## src/rtl/mul8_seq.sv

```systemverilog
// Sequential 8x8 unsigned shift-and-add multiplier built around the cska8b
// carry-skip adder. Valid/ready handshakes on the operand and result sides.

module cska8b (
    input  logic [7:0] a,
    input  logic [7:0] b,
    input  logic       cin,
    output logic [7:0] sum,
    output logic       cout
);
    logic [7:0] p;
    logic [7:0] g;
    logic       carry;
    logic       c4;

    // Two 4-bit ripple blocks; a block whose bits all propagate passes its carry-in straight through.
    always_comb begin
        p     = a ^ b;
        g     = a & b;
        sum   = 8'h00;
        carry = cin;
        for (int i = 0; i < 4; i++) begin
            sum[i] = p[i] ^ carry;
            carry  = g[i] | (p[i] & carry);
        end
        c4    = (&p[3:0]) ? cin : carry;
        carry = c4;
        for (int i = 4; i < 8; i++) begin
            sum[i] = p[i] ^ carry;
            carry  = g[i] | (p[i] & carry);
        end
        cout = (&p[7:4]) ? c4 : carry;
    end
endmodule

// state | meaning
// IDLE  | waiting for operands, in_ready=1
// RUN   | one shift-and-add iteration per cycle, 8 cycles
// DONE  | product valid, waiting for out_ready
module mul8_seq (
    input  logic        clk,
    input  logic        rst,
    input  logic        in_valid,
    output logic        in_ready,
    input  logic [7:0]  a,
    input  logic [7:0]  b,
    output logic        out_valid,
    input  logic        out_ready,
    output logic [15:0] product,
    output logic        busy
);
    typedef enum logic [1:0] {
        IDLE = 2'd0,
        RUN  = 2'd1,
        DONE = 2'd2
    } state_t;

    state_t      state;
    logic [7:0]  m;
    logic [7:0]  p_hi;
    logic [7:0]  q;
    logic [2:0]  cnt;
    logic [7:0]  add_b;
    logic [7:0]  s;
    logic        c;

    assign add_b = q[0] ? m : 8'h00;

    cska8b u_add (
        .a    (p_hi),
        .b    (add_b),
        .cin  (1'b0),
        .sum  (s),
        .cout (c)
    );

    assign in_ready  = (state == IDLE);
    assign out_valid = (state == DONE);
    assign busy      = (state != IDLE);

    always_ff @(posedge clk or posedge rst) begin
        if (rst) begin
            state   <= IDLE;
            m       <= 8'h00;
            p_hi    <= 8'h00;
            q       <= 8'h00;
            cnt     <= 3'd0;
            product <= 16'h0000;
        end else begin
            case (state)
                IDLE: begin
                    if (in_valid) begin
                        m     <= a;
                        q     <= b;
                        p_hi  <= 8'h00;
                        cnt   <= 3'd0;
                        state <= RUN;
                    end
                end
                RUN: begin
                    // The adder carry-out lands in p_hi[7] as the pair shifts right.
                    p_hi <= {c, s[7:1]};
                    q    <= {s[0], q[7:1]};
                    cnt  <= cnt + 3'd1;
                    if (cnt == 3'd7) begin
                        product <= {c, s, q[7:1]};
                        state   <= DONE;
                    end
                end
                DONE: begin
                    if (out_ready) begin
                        state <= IDLE;
                    end
                end
                default: state <= IDLE;
            endcase
        end
    end
endmodule
```

## config.mk

```make
export PLATFORM = ihp-sg13g2
export DESIGN_NAME = mul8_seq
export DESIGN_NICKNAME = d
export VERILOG_FILES = /design/src/rtl/mul8_seq.sv
export SDC_FILE = /design/constraint.sdc
export NUM_CORES = 1
export LEC_CHECK = 0
export CAP_MARGIN = 30
export CELL_PAD_IN_SITES_DETAIL_PLACEMENT = 1
export CELL_PAD_IN_SITES_GLOBAL_PLACEMENT = 2
export CORE_MARGIN = 22
export CORE_UTILIZATION = 40
export DETAILED_ROUTE_END_ITERATION = 10
export DONT_BUFFER_PORTS = 1
export PLACE_DENSITY = 0.84
export SLEW_MARGIN = 20
export SYNTH_ARGS = -nofsm -noshare
export SYNTH_HDL_FRONTEND = slang
export SYNTH_HIERARCHICAL = 1
export SYNTH_SLANG_ARGS = --single-unit
```

## constraint.sdc

```tcl
create_clock -name clk -period 4.2 [get_ports clk]
set_clock_uncertainty 0.2 [all_clocks]
set_input_delay 0.21 -clock clk [delete_from_list [all_inputs] [get_ports clk]]
set_output_delay 0.21 -clock clk [all_outputs]
set_load 0.01 [all_outputs]
```

## ihp-sg13g2_excerpts/config.mk

```make
# From ihp-sg13g2/config.mk (excerpt)
# A value set with ?= is a default, which the design's own settings replace.
export DONT_USE_CELLS += \
sg13g2_lgcp_1 \
sg13g2_sighold \
sg13g2_slgcp_1 \
sg13g2_dfrbp_2
export IO_PLACER_V ?= Metal2
export IO_PLACER_H ?= Metal3
export MIN_ROUTING_LAYER    ?= Metal2
export MAX_ROUTING_LAYER    ?= Metal5
```

## ihp-sg13g2_excerpts/tech.lef

```lef
# From ihp-sg13g2/lef/sg13g2_tech.lef (excerpt)
LAYER Metal1
  TYPE ROUTING ;
  DIRECTION HORIZONTAL ;
  PITCH 0.42 ;
  WIDTH 0.16 ;
END Metal1
LAYER Metal2
  TYPE ROUTING ;
  DIRECTION VERTICAL ;
  PITCH 0.48 ;
  WIDTH 0.20 ;
END Metal2
LAYER Metal3
  TYPE ROUTING ;
  DIRECTION HORIZONTAL ;
  PITCH 0.42 ;
  WIDTH 0.20 ;
END Metal3
LAYER Metal4
  TYPE ROUTING ;
  DIRECTION VERTICAL ;
  PITCH 0.48 ;
  WIDTH 0.20 ;
END Metal4
LAYER Metal5
  TYPE ROUTING ;
  DIRECTION HORIZONTAL ;
  PITCH 0.42 ;
  WIDTH 0.20 ;
END Metal5
# From ihp-sg13g2/lef/sg13g2_stdcell.lef (excerpt)
SITE CoreSite
  CLASS CORE ;
  SIZE 0.48 BY 3.78 ;
END CoreSite
```

## ihp-sg13g2_excerpts/setRC.tcl

```tcl
# From ihp-sg13g2/setRC.tcl (excerpt)
# Resistance in kohm and capacitance in pF, per um of wire. Final timing uses extracted values instead.
set_layer_rc -layer Metal2 -resistance 2.53519E-03 -capacitance 1.69121E-04
set_layer_rc -layer Metal3 -resistance 1.54329E-03 -capacitance 1.82832E-04
set_layer_rc -layer Metal4 -resistance 6.31424E-04 -capacitance 1.66454E-04
set_layer_rc -layer Metal5 -resistance 6.84051E-04 -capacitance 8.57431E-05
set_wire_rc -signal -resistance 2.07259E-03 -capacitance 1.73072E-04
set_wire_rc -clock -resistance 2.48603E-03 -capacitance 1.44812E-04
```

## ihp-sg13g2_excerpts/cells.lib

```liberty
/* An excerpt, not the whole library; the values are those that the flow read. It holds, for a
   selection of cell families, the type with the most total area after synthesis of the first run.
   Some cells of the worst setup path after layout of the first run are included. Delay tables are
   given for some arcs of that path. Of an arc's conditions, only those that set its delay on the
   path are kept. Other cells, attributes and tables are omitted. */
/* ihp-sg13g2/lib/sg13g2_stdcell_typ_1p20V_25C.lib */
library (sg13g2_stdcell_typ_1p20V_25C) {
  delay_model : table_lookup;
  capacitive_load_unit (1,pf);
  leakage_power_unit : "1pW";
  time_unit : "1ns";
  voltage_unit : "1V";
  nom_temperature : 25;
  nom_voltage : 1.2;
  operating_conditions (sg13g2_stdcell_typ_1p20V_25C) {
    process : 1;
    temperature : 25;
    voltage : 1.2;
  }
  lu_table_template (TIMING_DELAY_7x7ds1) {
    variable_1 : input_net_transition;
    variable_2 : total_output_net_capacitance;
  }
  cell (sg13g2_a221oi_1) {
    area : 14.5152;
    pin (Y) {
      direction : "output";
      function : "!((A1*A2)+(B1*B2)+C1)";
      timing () {
        related_pin : "A1";
        timing_sense : negative_unate;
        timing_type : combinational;
        when : "(A2 * !B1 * !B2 * !C1)";
        cell_fall (TIMING_DELAY_7x7ds1) {
          index_1 ("0.0186, 0.0966, 0.174, 0.3294, 0.6408, 1.263, 2.5074");
          index_2 ("0.001, 0.0234, 0.039, 0.0648, 0.108, 0.18, 0.3");
          values ( \
            "0.0513112, 0.151401, 0.216943, 0.323935, 0.502083, 0.797444, 1.28912", \
            "0.0874307, 0.193523, 0.25923, 0.36619, 0.54412, 0.839857, 1.33134", \
            "0.111719, 0.232021, 0.300224, 0.408135, 0.586031, 0.881494, 1.37388", \
            "0.147314, 0.294523, 0.372509, 0.488092, 0.669152, 0.964636, 1.45568", \
            "0.197578, 0.389442, 0.485829, 0.623048, 0.824796, 1.13196, 1.62447", \
            "0.264848, 0.524419, 0.650969, 0.827479, 1.07415, 1.42764, 1.95458", \
            "0.351872, 0.70733, 0.880998, 1.11602, 1.44133, 1.88687, 2.51316" \
          );
        }
      }
    }
    pin (A1) {
      direction : "input";
      capacitance : 0.00296655;
    }
    pin (A2) {
      direction : "input";
      capacitance : 0.00300247;
    }
    pin (B1) {
      direction : "input";
      capacitance : 0.00292453;
    }
    pin (B2) {
      direction : "input";
      capacitance : 0.00302059;
    }
    pin (C1) {
      direction : "input";
      capacitance : 0.0028559;
    }
  }
  cell (sg13g2_and2_1) {
    area : 9.072;
    pin (X) {
      direction : "output";
      function : "(A*B)";
      timing () {
        related_pin : "A";
        timing_sense : positive_unate;
        timing_type : combinational;
        cell_rise (TIMING_DELAY_7x7ds1) {
          index_1 ("0.0186, 0.0966, 0.174, 0.3294, 0.6408, 1.263, 2.5074");
          index_2 ("0.001, 0.0234, 0.039, 0.0648, 0.108, 0.18, 0.3");
          values ( \
            "0.0662975, 0.135082, 0.178785, 0.250414, 0.370133, 0.569514, 0.901405", \
            "0.0984872, 0.168245, 0.211872, 0.283658, 0.403311, 0.603293, 0.934841", \
            "0.119611, 0.190195, 0.234048, 0.305842, 0.425474, 0.624939, 0.957404", \
            "0.149466, 0.222967, 0.266575, 0.337999, 0.457728, 0.657588, 0.989787", \
            "0.189275, 0.270038, 0.31354, 0.384691, 0.503639, 0.703789, 1.03538", \
            "0.24278, 0.336912, 0.380839, 0.4522, 0.570777, 0.769751, 1.10164", \
            "0.314294, 0.430414, 0.478318, 0.550556, 0.670703, 0.870141, 1.2022" \
          );
        }
      }
    }
    pin (A) {
      direction : "input";
      capacitance : 0.00254256;
    }
    pin (B) {
      direction : "input";
      capacitance : 0.00253612;
    }
  }
  cell (sg13g2_dfrbpq_1) {
    area : 48.9888;
    cell_leakage_power : 510.516;
    pin (Q) {
      direction : "output";
      function : "IQ";
    }
    pin (CLK) {
      direction : "input";
      capacitance : 0.00276968;
    }
    pin (D) {
      direction : "input";
      capacitance : 0.00141962;
    }
    pin (RESET_B) {
      direction : "input";
      capacitance : 0.00508666;
    }
    ff (IQ,IQN) {
      clear : "RESET_B'";
      clocked_on : "CLK";
      next_state : "D";
    }
  }
  cell (sg13g2_mux2_1) {
    area : 18.144;
    cell_leakage_power : 246.339;
    pin (X) {
      direction : "output";
      function : "(!S*A0)+(S*A1)";
    }
    pin (A0) {
      direction : "input";
      capacitance : 0.00278055;
    }
    pin (A1) {
      direction : "input";
      capacitance : 0.00288461;
    }
    pin (S) {
      direction : "input";
      capacitance : 0.00505031;
    }
  }
  cell (sg13g2_nand3_1) {
    area : 9.072;
    pin (Y) {
      direction : "output";
      function : "!(A*B*C)";
      timing () {
        related_pin : "A";
        timing_sense : negative_unate;
        timing_type : combinational;
        cell_fall (TIMING_DELAY_7x7ds1) {
          index_1 ("0.0186, 0.0966, 0.174, 0.3294, 0.6408, 1.263, 2.5074");
          index_2 ("0.001, 0.0234, 0.039, 0.0648, 0.108, 0.18, 0.3");
          values ( \
            "0.0439296, 0.180243, 0.273306, 0.426913, 0.684112, 1.11264, 1.82685", \
            "0.0694206, 0.217081, 0.310674, 0.464647, 0.722055, 1.15111, 1.86538", \
            "0.0856332, 0.252329, 0.347774, 0.502035, 0.759518, 1.18809, 1.90242", \
            "0.108146, 0.311207, 0.416124, 0.575859, 0.834069, 1.2623, 1.97746", \
            "0.140848, 0.401689, 0.527262, 0.708536, 0.98259, 1.41476, 2.12781", \
            "0.187646, 0.531913, 0.692326, 0.915855, 1.23504, 1.70455, 2.43509", \
            "0.254861, 0.712685, 0.926169, 1.21319, 1.61689, 2.17871, 2.99382" \
          );
        }
      }
    }
    pin (A) {
      direction : "input";
      capacitance : 0.00287977;
    }
    pin (B) {
      direction : "input";
      capacitance : 0.00300949;
    }
    pin (C) {
      direction : "input";
      capacitance : 0.00297917;
    }
  }
  cell (sg13g2_xnor2_1) {
    area : 14.5152;
    cell_leakage_power : 194.767;
    pin (Y) {
      direction : "output";
      function : "!(A^B)";
    }
    pin (A) {
      direction : "input";
      capacitance : 0.00562179;
    }
    pin (B) {
      direction : "input";
      capacitance : 0.00508831;
    }
  }
}
```

* Word level (Yosys, flattened, before mapping)
Cells that the tools add are included.
Cells by class: $add $sub $neg 1, equality and inequality tests 6, mux-type cells 13, bitwise operators 23, reductions and logical operators 9
Operators with widths (number):
- $pmux 8 s2 | 2
- $mux 8 | 3
- $and 8x8->8 | 1
- $reduce_and 4->1 | 2
- $xor 8x8->8 | 1
- $and 1x1->1 | 7
- $or 1x1->1 | 7
- $xor 1x1->1 | 7
- $mux 2 | 3
- $pmux 2 s3 | 1
- $pmux 3 s2 | 1
- $reduce_and 2->1 | 3
- $ne 2x2->1 const B | 2
- $reduce_bool 2->1 | 2
- $add 3x1->3 const B | 1
- $eq 3x3->1 const B | 1
- $mux 3 | 1
- $reduce_and 3->1 | 1
- $eq 2x1->1 const B | 1
- $eq 2x2->1 const B | 1
- $logic_not 2->1 | 1
- $mux 1 | 2
- $ne 2x1->1 const B | 1
Word-level totals: flip-flop bits (word level) 45, input port bits 20, output and inout bits 19, logic and storage cells 58

* Logic depth before layout (Yosys ltp)
Gate-level depths: netlist of the first run.
word-level depth 19, gate-level depth with buffers 9, depth with buffers taken out 9

* By module
Netlist of the first run, hierarchy kept.
Modules (own cells, without submodules):
- mul8_seq | times used 1, cells an instance 144, area an instance 3532.6 um2, seq. area each 2204.5 um2
- cska8b | times used 1, cells an instance 69, area an instance 745.7 um2, seq. area each 0.0 um2

* Worst setup path before layout of the first run
No wires, ideal clock.
path type register to register, start reg q[0], end reg p_hi[3], library setup time 119 ps, data arrival time 1380 ps, data required time 3881 ps, setup slack 2501 ps, stages on the path, launching flop included 10, path buffers 0, clock period less this slack 1699 ps, path through dfrbpq_1 -> and2_1 -> or2_1 -> nand3_1 -> a221oi_1 -> a21o_1 -> o21ai_1 -> xnor2_1 -> and2_1 -> a21o_1
Between the ends: longest elaborated chain between the ends 11, elaborated cells between the ends (all ways) 13, those cells by class 3 x mux; 9 x bitwise; 1 x reduce/logical
RTL lines:
- start, declared | RTL line 61 | logic [7:0] q;
- start signal, assigned | RTL line 103 | q <= {s[0], q[7:1]};
- $mux 8 (*) | RTL line 67 | assign add_b = q[0] ? m : 8'h00;
- via add_b[1] | RTL line 63 | logic [7:0] add_b;
- $xor 8x8->8 | RTL line 18 | p = a ^ b;
- $and 1x1->1 | RTL line 24 | carry = g[i] | (p[i] & carry);
- $or 1x1->1 | RTL line 24
- $and 1x1->1 | RTL line 24
- $or 1x1->1 | RTL line 24
- $and 1x1->1 | RTL line 24
- $or 1x1->1 | RTL line 24
- $mux 1 (*) | RTL line 26 | c4 = (&p[3:0]) ? cin : carry;
- $xor 1x1->1 (*) | RTL line 29 | sum[i] = p[i] ^ carry;
- via s[4] | RTL line 64 | logic [7:0] s;
- $pmux 8 s2 (*) | RTL line 90 | case (state)
- end signal, assigned | RTL line 102 | p_hi <= {c, s[7:1]};
- end, declared | RTL line 60 | logic [7:0] p_hi;
The timed path passes the listed nets; every way through them passes the cells marked *. A chain may end at the register's enable or synchronous reset.

* Worst setup path in the final report of the first run
start reg q[0], end reg p_hi[6]
Between the ends: longest elaborated chain between the ends 17, elaborated cells between the ends (all ways) 19, those cells by class 3 x mux; 15 x bitwise; 1 x reduce/logical
RTL lines:
- $mux 8 (*) | RTL line 67
- via add_b[0] | RTL line 63
- $and 8x8->8 | RTL line 19 | g = a & b;
- $and 1x1->1 | RTL line 24
- $or 1x1->1 | RTL line 24
- $and 1x1->1 | RTL line 24
- $or 1x1->1 | RTL line 24
- $and 1x1->1 | RTL line 24
- (+3 left out)
- $or 1x1->1 (*) | RTL line 30 | carry = g[i] | (p[i] & carry);
- $and 1x1->1 (*) | RTL line 30
- $or 1x1->1 (*) | RTL line 30
- $and 1x1->1 (*) | RTL line 30
- $or 1x1->1 (*) | RTL line 30
- $xor 1x1->1 (*) | RTL line 29
- via s[7] | RTL line 64
- $pmux 8 s2 (*) | RTL line 90
Marked as above.

* The excerpt's cells in the synthesized netlist of the first run
Instances and area:
- dfrbpq_1 | number 45, total area 2204.5 um2
- mux2_1 | number 34, total area 616.9 um2
- xnor2_1 | number 12, total area 174.2 um2
- and2_1 | number 19, total area 172.4 um2
- a221oi_1 | number 3, total area 43.5 um2
- nand3_1 | number 3, total area 27.2 um2
- other types (24) | number 97, total area 1039.7 um2
- all cells | number 213, total area 4278.4 um2

* Cell delays on the worst setup path of the routed design of the first run
Extracted parasitics: loads include the wires, and delays are computed at the effective capacitance, not at the whole load.
Start of the path: path type register to register, launch clock arrival 0.2272 ns
Arcs:
- dfrbpq_1 | arc CLK -> Q, transitions rise -> rise, wire delay to the input 0.0000 ns, input slew 0.0464 ns, load 0.0070 pF, cell delay 0.1872 ns, output arrival 0.4144 ns
- buf_1 | arc A -> X, transitions rise -> rise, wire delay to the input 0.0000 ns, input slew 0.0388 ns, load 0.0306 pF, cell delay 0.1438 ns, output arrival 0.5583 ns
- and2_1 | arc A -> X, transitions rise -> rise, wire delay to the input 0.0004 ns, input slew 0.1302 ns, load 0.0253 pF, cell delay 0.1827 ns, output arrival 0.7414 ns
- or2_2 | arc A -> X, transitions rise -> rise, wire delay to the input 0.0006 ns, input slew 0.1112 ns, load 0.0140 pF, cell delay 0.1340 ns, output arrival 0.8761 ns
- nand3_1 | arc A -> Y, transitions rise -> fall, wire delay to the input 0.0002 ns, input slew 0.0434 ns, load 0.0084 pF, cell delay 0.0985 ns, output arrival 0.9748 ns
- a221oi_1 | arc B1 -> Y, transitions fall -> rise, wire delay to the input 0.0001 ns, input slew 0.0928 ns, load 0.0309 pF, cell delay 0.3911 ns, output arrival 1.3660 ns
- a221oi_1 | arc A1 -> Y, transitions rise -> fall, wire delay to the input 0.0003 ns, input slew 0.4361 ns, load 0.0066 pF, cell delay 0.2052 ns, output arrival 1.5716 ns
- nor4_2 | arc B -> Y, transitions fall -> rise, wire delay to the input 0.0000 ns, input slew 0.1575 ns, load 0.0084 pF, cell delay 0.1899 ns, output arrival 1.7615 ns
- and2_1 | arc A -> X, transitions rise -> rise, wire delay to the input 0.0001 ns, input slew 0.1393 ns, load 0.0048 pF, cell delay 0.1220 ns, output arrival 1.8836 ns
- a21o_1 | arc B1 -> X, transitions rise -> rise, wire delay to the input 0.0000 ns, input slew 0.0362 ns, load 0.0075 pF, cell delay 0.0800 ns, output arrival 1.9636 ns
End of the path: data arrival time 1.9637 ns, data required time 4.1057 ns, setup slack 2.1420 ns

==> results.cfg, run 1 <==
[status]
status = finished, final reports clean

[placement]
placed_cells = 224
numPortBuffers = 0
dpl_cell_area_um2 = 4340
hpwl_mm = 5.98
post-place-ws_ns = 2.14
globalplace.congestion = 0.507

[timing]
max_freq_mhz = 486
slew_violations = 0
max_slew.worst_pin.slew_ns = 0.436
hold_violations = 0
tns_ns = 0
min_period_ns = 2.06
finalCritPeriodShare_pct = 49.0
hold_ws_ns = 0.0169
rsz0062_at_grt = false
setup_slack_ns = 2.14
drv_fanout = 0
setup_viol = 0
relSlewSlack_pct = 82.6

[floorplanning]
tapCellCount = 0
start_util_pct = 40.6
die-area_um2 = 21700
die_w_um = 147
core-area_um2 = 10500
dieHeight_um = 147
num_rows = 27
pin_count = 39

[logic_synthesis]
postSynthCellCount = 213
synth.area.top_cells = dfrbpq_1 (52%), mux2_1 (14%), xnor2_1 (4.1%)
yosysTopAreaCell = dfrbpq_1
syn_area_per_cell_um2 = 20.1
yosysSeqAreaShare_pct = 51.5
synth_area_um2 = 4280
yosysTopAreaCellShare_pct = 51.5
ys.warnings.count = 4
ys_types = 30
ys_seq_elements = 45

[routing]
ant_nets = 0
routed_wl_mm = 7.58
vias_per_cell = 6.30
drt_pre_antenna_iters = 4
drt_iter0_markers = 61
drcViolationCount = 0
wire_per_inst_um = 30.3
via_count = 1574

[power]
power.switching_mw = 0.482
comb_power_share_pct = 34.4
intPower_mw = 1.27
p_leak_nw = 368
ir_drop_mv = 1.79
power_density_nw_per_um2 = 372
design_power_total_mw = 1.75
clockPowerShare_pct = 10.0
switching_share_pct = 27.5
pwr-share-seq_pct = 55.6

[cells_and_area]
diodes = 0
fin_nets = 269
final_util_pct = 44.8
stdcell_area_um2 = 4720
syn2layout_area_growth_pct = 10.2
most-common-layout-cells = dfrbpq_1 (45), mux2_1 (34), and2_1 (19)
seq_area_um2 = 2200
nFillCells = 699
multi_input_area_um2 = 1950
drive_above_1_share_pct = 10.0
instances_no_fill = 250
final_common_cell = dfrbpq_1

[critical_path]
worstPathArrival_ns = 1.96
crit_type = reg -> reg
critPathLaunchType = register
crit_path_max_fanout = 8
critPathCaptureType = register
crit_required_ns = 4.11

[cts]
insertion_delay_ns = 0.23
numCtsBuffers = 9
cts_root_buf = buf_4
htree_levels = 3
cts.clk_slew.worst_paths_ns = 0.05
cts_sinks = 45
ctsResizeCount = 0
clockBufferDepth = 2
cts_tree = done

[global_routing]
grt_pass1_vias = 1789
grt_start_max_net_pins = 9
grt_pass1_wl_mm = 12.0
antenna_found_initial = 0
grt.total_usage_pct = 5.08
grt.overflow.total = 0

[flow_run]
drv_cap = 0

[min_path]
min_path_type = in -> async
## worst max-delay path, cell delays in order (launching register included)
cell	delay (ns)
dfrbpq_1	0.19
buf_1	0.14
and2_1	0.18
or2_2	0.13
nand3_1	0.10
a221oi_1	0.39
a221oi_1	0.21
nor4_2	0.19
and2_1	0.12
a21o_1	0.08
## per-layer routing
| layer | GRT usage [%] | wire length, um | vias up |
|---|---|---|---|
| Metal4 | 0 | 4 | 0 |
| Metal5 | 0 | 0 | - |
| Metal2 | 13.4 | 4380 | 720 |
| Metal1 | - | - | 852 |
| Metal3 | 7.67 | 3200 | 2 |
## worst paths after layout
kind,from,end,slack [ns],cells past startpoint
max,q[0],p_hi[6],2.14,9
min,rst,product[15],0.02,1
max reg2reg,q[0],p_hi[6],2.14,9
min reg2reg,q[0],q[0],0.13,1
max in group asynchronous,rst,product[10],3.15,4
min in group clk,b[3],q[3],0.02,2
## synthesized netlist by cell type, drive strengths merged
master and n:
nand3 3, nor4 2, nand2b 2, buf 6, and2 19, xor2 4
or2 7, nor2 10, tielo 1, dfrbpq 45, a221oi 3, a21o 10
nor2b 2, nand2 12, o21ai 5, a21oi 14, xnor2 12, nand4 5
nor3 1, mux2 42, nand3b 2, inv 6
## power groups by stage
stage                     Sequential [mW]  Combinational, mW  Clock [mW]
after floorplan                     0.945              0.505           0
after global placement              0.986              0.579           0
after detailed placement            0.990              0.600           0
after CTS                           0.983              0.609       0.180
after global routing                0.997              0.664       0.198
final                               0.974              0.603       0.176
## cells by family after synthesis
family / count (synthesis) / share of synthesized area [%]
XOR/XNOR: 16 / 5.43
multiplexers: 42 / 18.2
flip-flops: 45 / 51.5
other: 1 / 0.170
buffers and inverters: 12 / 2.63
AO/OA/AOI/OAI: 32 / 8.06
AND/OR/NAND/NOR: 65 / 14.0
## timing repair
action,in CTS,in global routing
hold endpoints to repair,14,1
hold buffers,13,1
setup buffers,0,0
setup endpoints to repair,0,0
## sequential cells by signal, indices dropped and copies added, names as in the netlist
signal   count
p_hi         8
cnt          3
m            8
state        2
product     16
q            8
## final cells by class
type / count / area share [%]
multi-input cells: 155 / 41.4
clock buffers: 9 / 2.77
repair buffers: 29 / 7.16
tie cells: 3 / 0.462
flip-flops and latches: 45 / 46.7
clock inverters: 3 / 0.346
inverters: 6 / 1.08
Power figures use the tool's default switching activity.
==> run 2: changes to the inputs <==
--- a/config.mk
+++ b/config.mk
@@ -5,11 +5,12 @@
 export SDC_FILE = /design/constraint.sdc
 export NUM_CORES = 1
 export LEC_CHECK = 0
+export ABC_AREA = 1
 export CAP_MARGIN = 30
 export CELL_PAD_IN_SITES_DETAIL_PLACEMENT = 1
 export CELL_PAD_IN_SITES_GLOBAL_PLACEMENT = 2
 export CORE_MARGIN = 22
-export CORE_UTILIZATION = 40
+export CORE_UTILIZATION = 35
 export DETAILED_ROUTE_END_ITERATION = 10
 export DONT_BUFFER_PORTS = 1
 export PLACE_DENSITY = 0.84
==> constraint.sdc (replaced) <==
create_clock -name clk -period 1.8 [get_ports clk]
set_clock_uncertainty 0.2 [all_clocks]
set_input_delay 0.09 -clock clk [delete_from_list [all_inputs] [get_ports clk]]
set_output_delay 0.09 -clock clk [all_outputs]
set_load 0.01 [all_outputs]
==> results.cfg, run 2 <==
[routing]
wl_metal3_mm = 3.59
drt_iter0_markers = 81
via_count = 1867
ant_nets = 0
wl_metal4_um = 41
drcViolationCount = 0
maxUsedRoutingLayer = Metal4
routed_wl_mm = 8.16
wire_per_inst_um = 23.8
wl_metal2_mm = 4.53
drt_pre_antenna_iters = 4
vias_per_cell = 5.44

[power]
switching_share_pct = 29.7
ir_drop_mv = 4.83
comb_power_share_pct = 30.7
p_leak_nw = 410
power_density_nw_per_um2 = 774
pwr-share-seq_pct = 58.3
intPower_mw = 2.65
design_power_total_mw = 3.78
clockPowerShare_pct = 11.0
power.switching_mw = 1.12

[timing]
slew_violations = 0
rsz0062_at_grt = false
max_slew.worst_pin.slew_ns = 0.262
setup_viol = 0
relSlewSlack_pct = 89.5
setup_slack_ns = 0.169
max_freq_mhz = 613
drv_fanout = 0
tns_ns = 0
hold_violations = 0
finalCritPeriodShare_pct = 90.6
hold_ws_ns = 0.101
min_period_ns = 1.63

[floorplanning]
die-area_um2 = 23600
start_util_pct = 36.3
tapCellCount = 0
die_w_um = 154
core-area_um2 = 11600
num_rows = 28
dieHeight_um = 154
pin_count = 39

[cells_and_area]
syn2layout_area_growth_pct = 16.2
largest_reg_flops = 16
most-common-layout-cells = nand2_1 (113), dfrbpq_1 (45), inv_1 (34)
diodes = 0
final_util_pct = 42.2
drive_above_1_share_pct = 9.04
nFillCells = 844
final_common_cell = nand2_1
regMostFlops = product
fin_nets = 362

[critical_path]
path_cells = nand2_1, inv_2, nand2_2, o21ai_1, nand2_1, nand2_2, nand2_2, nand2_2, nand2_2, nand2_2, nand2_2, nand2_2, nand2_2, nand2_2, nand2_2, nand2_2, nand2_1, nand2_1, nand3_1, nand2_1
critPathCaptureType = register
crit_family = simple AND/OR/NAND/NOR gates
critPathBufInv = 1
critPathLaunchType = register
crit_slowest_cell = dfrbpq_1
crit_path_max_fanout = 2
worstPathArrival_ns = 1.54
crit_required_ns = 1.71
cpPeakStageDelay_ns = 0.20
crit_type = reg -> reg
crit_top_cell = nand2_2

[placement]
post-place-ws_ns = 0.0971
numPortBuffers = 0
hpwl_mm = 6.16
globalplace.congestion = 0.500

[logic_synthesis]
ys_seq_elements = 45
synth-main-ff-cell = dfrbpq_1
ys_types = 18
synthMostInstantiatedCell = nand2_1
yosysTopAreaCellShare_pct = 52.5
syn_area_per_cell_um2 = 14.5
yosysSeqAreaShare_pct = 52.5
ys.warnings.count = 4
synth_area_um2 = 4200
synth_common_cells = nand2_1 (114), dfrbpq_1 (45), inv_1 (32), nand3_1 (26), o21ai_1 (20)
yosysTopAreaCell = dfrbpq_1
postSynthCellCount = 289
synth.area.top_cells = dfrbpq_1 (52%), nand2_1 (20%), nand3_1 (5.6%)
syn-num-nets = 309

[cts]
cts_tree = done
htree_levels = 3
cts_sinks = 45
clockBufferDepth = 2
cts_root_buf = buf_4
insertion_delay_ns = 0.23
numCtsBuffers = 9
cts.clk_slew.worst_paths_ns = 0.05

[global_routing]
grt_start_max_net_pins = 9
grt.total_usage_pct = 4.97
antenna_found_initial = 0
grt_pass1_wl_mm = 13.2
grt_pass1_vias = 2046
grt.overflow.total = 0

[status]
status = finished, final reports clean

[min_path]
min_path_type = reg -> reg

[flow_run]
drv_cap = 0
-- run 2: stage by stage --
step	instances	instance area, um^2
finish	343	4880
CTS	342	4870
detailed placement	303	4280
floorplan	289	4200
global placement	303	4280
global route	343	4880
-- run 2: final timing paths --
kind | startpoint | endpoint | slack (ns) | cells past startpoint
worst max-delay path | m[0] | product[14] | 0.17 | 20
worst min-delay path | cnt[2] | cnt[2] | 0.10 | 2
worst max register to register | m[0] | product[14] | 0.17 | 20
worst min register to register | cnt[2] | cnt[2] | 0.10 | 2
max in group asynchronous | rst | q[6] | 0.61 | 4
min in group asynchronous | rst | p_hi[0] | 0.35 | 2
-- run 2: cell families after synthesis --
kind of cell	count (synthesis)	synth area share [%]
simple gates	165	31.3
buf+inv	43	6.65
other cells	1	0.173
flops	45	52.5
compound gates	21	4.54
xor+xnor	14	4.84
-- run 2: per-layer routing --
metal,up-vias,track usage [%]
Metal1,1030,-
Metal2,826,12.5
Metal3,11,7.92
Metal4,0,0
Metal5,-,0
-- run 2: area by class of cell --
cell class | count | area, um^2 | share of cell area (%)
multi-input cells | 200 | 1710 | 35.1
repair buffers | 52 | 624 | 12.8
flip-flops and latches | 45 | 2200 | 45.2
inverters | 33 | 187 | 3.83
clock inverters | 3 | 16.3 | 0.334
clock buffers | 9 | 131 | 2.68
tie cells | 1 | 7.26 | 0.149
-- run 2: worst register-to-register path, stage by stage, from the launching register on --
cell      delay (ns)
dfrbpq_1        0.20
nand2_1         0.07
inv_2           0.05
nand2_2         0.06
o21ai_1         0.07
nand2_1         0.10
nand2_2         0.06
nand2_2         0.05
nand2_2         0.05
nand2_2         0.05
nand2_2         0.04
nand2_2         0.05
nand2_2         0.05
nand2_2         0.05
nand2_2         0.04
nand2_2         0.06
nand2_2         0.04
nand2_1         0.05
nand2_1         0.05
nand3_1         0.08
nand2_1         0.06
-- run 2: power groups by stage --
stage                     Clock [mW]  Combinational (mW)  Sequential (mW)
final                          0.415                1.16             2.20
after global routing           0.465                1.33             2.24
after CTS                      0.427                1.15             2.22
after detailed placement           0                1.02             2.23
after global placement             0               0.992             2.23
after floorplan                    0               0.802             2.14
-- run 2: repair_timing --
item,in CTS,in global routing
hold endpoints to repair,23,0
setup buffers,0,1
gates resized for setup,0,3
setup endpoints to repair,0,4
hold buffers,27,0
==> run 3: changes to the inputs <==
--- a/config.mk
+++ b/config.mk
@@ -5,15 +5,14 @@
 export SDC_FILE = /design/constraint.sdc
 export NUM_CORES = 1
 export LEC_CHECK = 0
-export ABC_AREA = 1
 export CAP_MARGIN = 30
 export CELL_PAD_IN_SITES_DETAIL_PLACEMENT = 1
 export CELL_PAD_IN_SITES_GLOBAL_PLACEMENT = 2
 export CORE_MARGIN = 22
-export CORE_UTILIZATION = 35
+export CORE_UTILIZATION = 39
 export DETAILED_ROUTE_END_ITERATION = 10
 export DONT_BUFFER_PORTS = 1
-export PLACE_DENSITY = 0.84
+export PLACE_DENSITY = 0.85
 export SLEW_MARGIN = 20
 export SYNTH_ARGS = -nofsm -noshare
 export SYNTH_HDL_FRONTEND = slang
==> results.cfg, run 3 (same netlist as run 1, synthesis figures left out) <==
[floorplanning]
start_util_pct = 40.1
num_rows = 27
die-area_um2 = 22100
pin_count = 39
die_w_um = 149
core-area_um2 = 10700
dieHeight_um = 149
tapCellCount = 0

[routing]
drcViolationCount = 0
wl_metal3_mm = 3.39
ant_nets = 0
via_count = 1662
wl_metal2_mm = 4.34
wire_per_inst_um = 29.9
drt_iter0_markers = 79
drt_pre_antenna_iters = 4
wl_metal4_um = 37
routed_wl_mm = 7.76
vias_per_cell = 6.39

[global_routing]
gr-max-usage-layer = Metal2
grt_pass1_vias = 1850
antenna_found_initial = 0
grt.total_usage_pct = 5.00
grt.overflow.total = 0
grt_util_metal3_pct = 7.94
use_metal4_pct = 0
grt_pass1_wl_mm = 12.1
grt_start_max_net_pins = 9
grtUsagemetal2_pct = 12.6

[min_path]
min_from = m[3]
min_path_type = reg -> reg
hold_path_end = m[3]
min_path_cells = 1

[cells_and_area]
instances_no_fill = 260
regMostFlops = product
most-common-layout-cells = dfrbpq_1 (45), mux2_1 (34), and2_1 (19), dlygate4sd3_1 (19), buf_1 (18)
stdcell_area_um2 = 4840
final_common_cell = dfrbpq_1
final_util_pct = 45.3
fin_nets = 279
largest_reg_flops = 16
diodes = 0
drive_above_1_share_pct = 10.4
syn2layout_area_growth_pct = 13.1

[power]
design_power_total_mw = 4.12
ir_drop_mv = 8.38
p_leak_nw = 371
power_density_nw_per_um2 = 852

[critical_path]
crit_type = reg -> reg
crit_required_ns = 1.72
critPathBufInv = 3
worstPathArrival_ns = 1.61
critPathLaunchType = register
r2r_end = p_hi[6]
path_cells = buf_1, and2_1, a21oi_1, a221oi_1, buf_2, buf_1, nand2_1, a21oi_1, nor4_2, and2_1, a21o_1
crit_slowest_cell = dfrbpq_1
crit_path_max_fanout = 6
r2r-start = q[0]
critPathCaptureType = register
crit_family = compound AO/OA/AOI/OAI gates
cpPeakStageDelay_ns = 0.21
r2r_cells = 11
rrSetupSlack_ns = 0.11

[cts]
clockBufferDepth = 2
htree_levels = 3
cts_tree = done
cts_root_buf = buf_4
cts_sinks = 45
cts.clk_slew.worst_paths_ns = 0.05
insertion_delay_ns = 0.23
numCtsBuffers = 9

[timing]
slew_violations = 0
hold_violations = 0
max_slew.worst_pin.slew_ns = 0.257
drv_fanout = 0
setup_viol = 0
relSlewSlack_pct = 89.7
max_freq_mhz = 591
finalCritPeriodShare_pct = 94.0
min_period_ns = 1.69

[placement]
dpl_cell_area_um2 = 4370
hpwl_mm = 5.82
placed_cells = 228
globalplace.congestion = 0.509
numPortBuffers = 0

[flow_run]
drv_cap = 0

[status]
status = finished, final reports clean
## run 3: cell count changes in the layout (fill, tap and decap cells not counted), sizes merged, moves of 9 or more
| cell | before | now |
|---|---|---|
| nand2 | 129 | 12 |
| mux2 | 0 | 42 |
| inv | 36 | 9 |
| nand3 | 26 | 3 |
| and2 | 0 | 19 |
| o21ai | 20 | 5 |
| a21oi | 1 | 14 |
| xnor2 | 1 | 12 |
| a21o | 0 | 10 |
| xor2 | 13 | 4 |
## run 3: per-layer routing
layer / vias up / share of wire, %
Metal1: 868 / -
Metal2: 782 / 56
Metal3: 12 / 44
Metal4: 0 / 0.48
Metal5: - / 0
## run 3: worst max-delay path by stage
| stage | startpoint | endpoint | slack, ns | depth (start not counted) |
|---|---|---|---|---|
| after global placement | q[0] | p_hi[3] | 0.09 | 9 |
| after floorplan | q[0] | p_hi[3] | 0.10 | 9 |
| after CTS | q[0] | p_hi[6] | 0.006 | 10 |
| final | q[0] | p_hi[6] | 0.11 | 11 |
| after detailed placement | q[0] | p_hi[6] | 0.04 | 10 |
| after global routing | q[0] | p_hi[6] | -0.001 | 11 |
## run 3: power breakdown
| part | internal (mW) | switching [mW] |
|---|---|---|
| registers | 2.00 | 0.267 |
| logic | 0.797 | 0.647 |
| clock network | 0.189 | 0.227 |
| total | 2.98 | 1.14 |
## run 3: what timing repair did
| item | 4_1_cts | 5_1_grt |
|---|---|---|
| endpoints found under the hold margin | 24 | 0 |
| endpoints found under the setup margin | 0 | 7 |
| resized for setup | 0 | 0 |
| hold buffers | 19 | 0 |
| setup buffers | 0 | 1 |
## run 3: stage by stage
step	TNS (ns)	hold slack, ns	setup slack [ns]
6_report	0	0.122	0.108
2_1_floorplan	0	0.0213	0.101
4_1_cts	0	0.124	0.00586
5_1_grt	-0.00130	0.126	-0.00130
3_5_place_dp	0	0.0234	0.0351
3_3_place_gp	0	0.0231	0.0892
## run 3: worst reg2reg max path: stages (launching register included)
cell      delay [ns]
dfrbpq_1        0.21
buf_1           0.14
and2_1          0.16
a21oi_1         0.06
a221oi_1        0.16
buf_2           0.12
buf_1           0.10
nand2_1         0.06
a21oi_1         0.11
nor4_2          0.08
and2_1          0.08
a21o_1          0.10
## run 3: layout make-up
cell class,count,area (um^2)
clock buffers,9,131
tie cells,3,21.8
inverters,6,50.8
clock inverters,3,16.3
fillers,700,5840
repair buffers,39,459
flip-flops and latches,45,2200
multi-input cells,155,1950
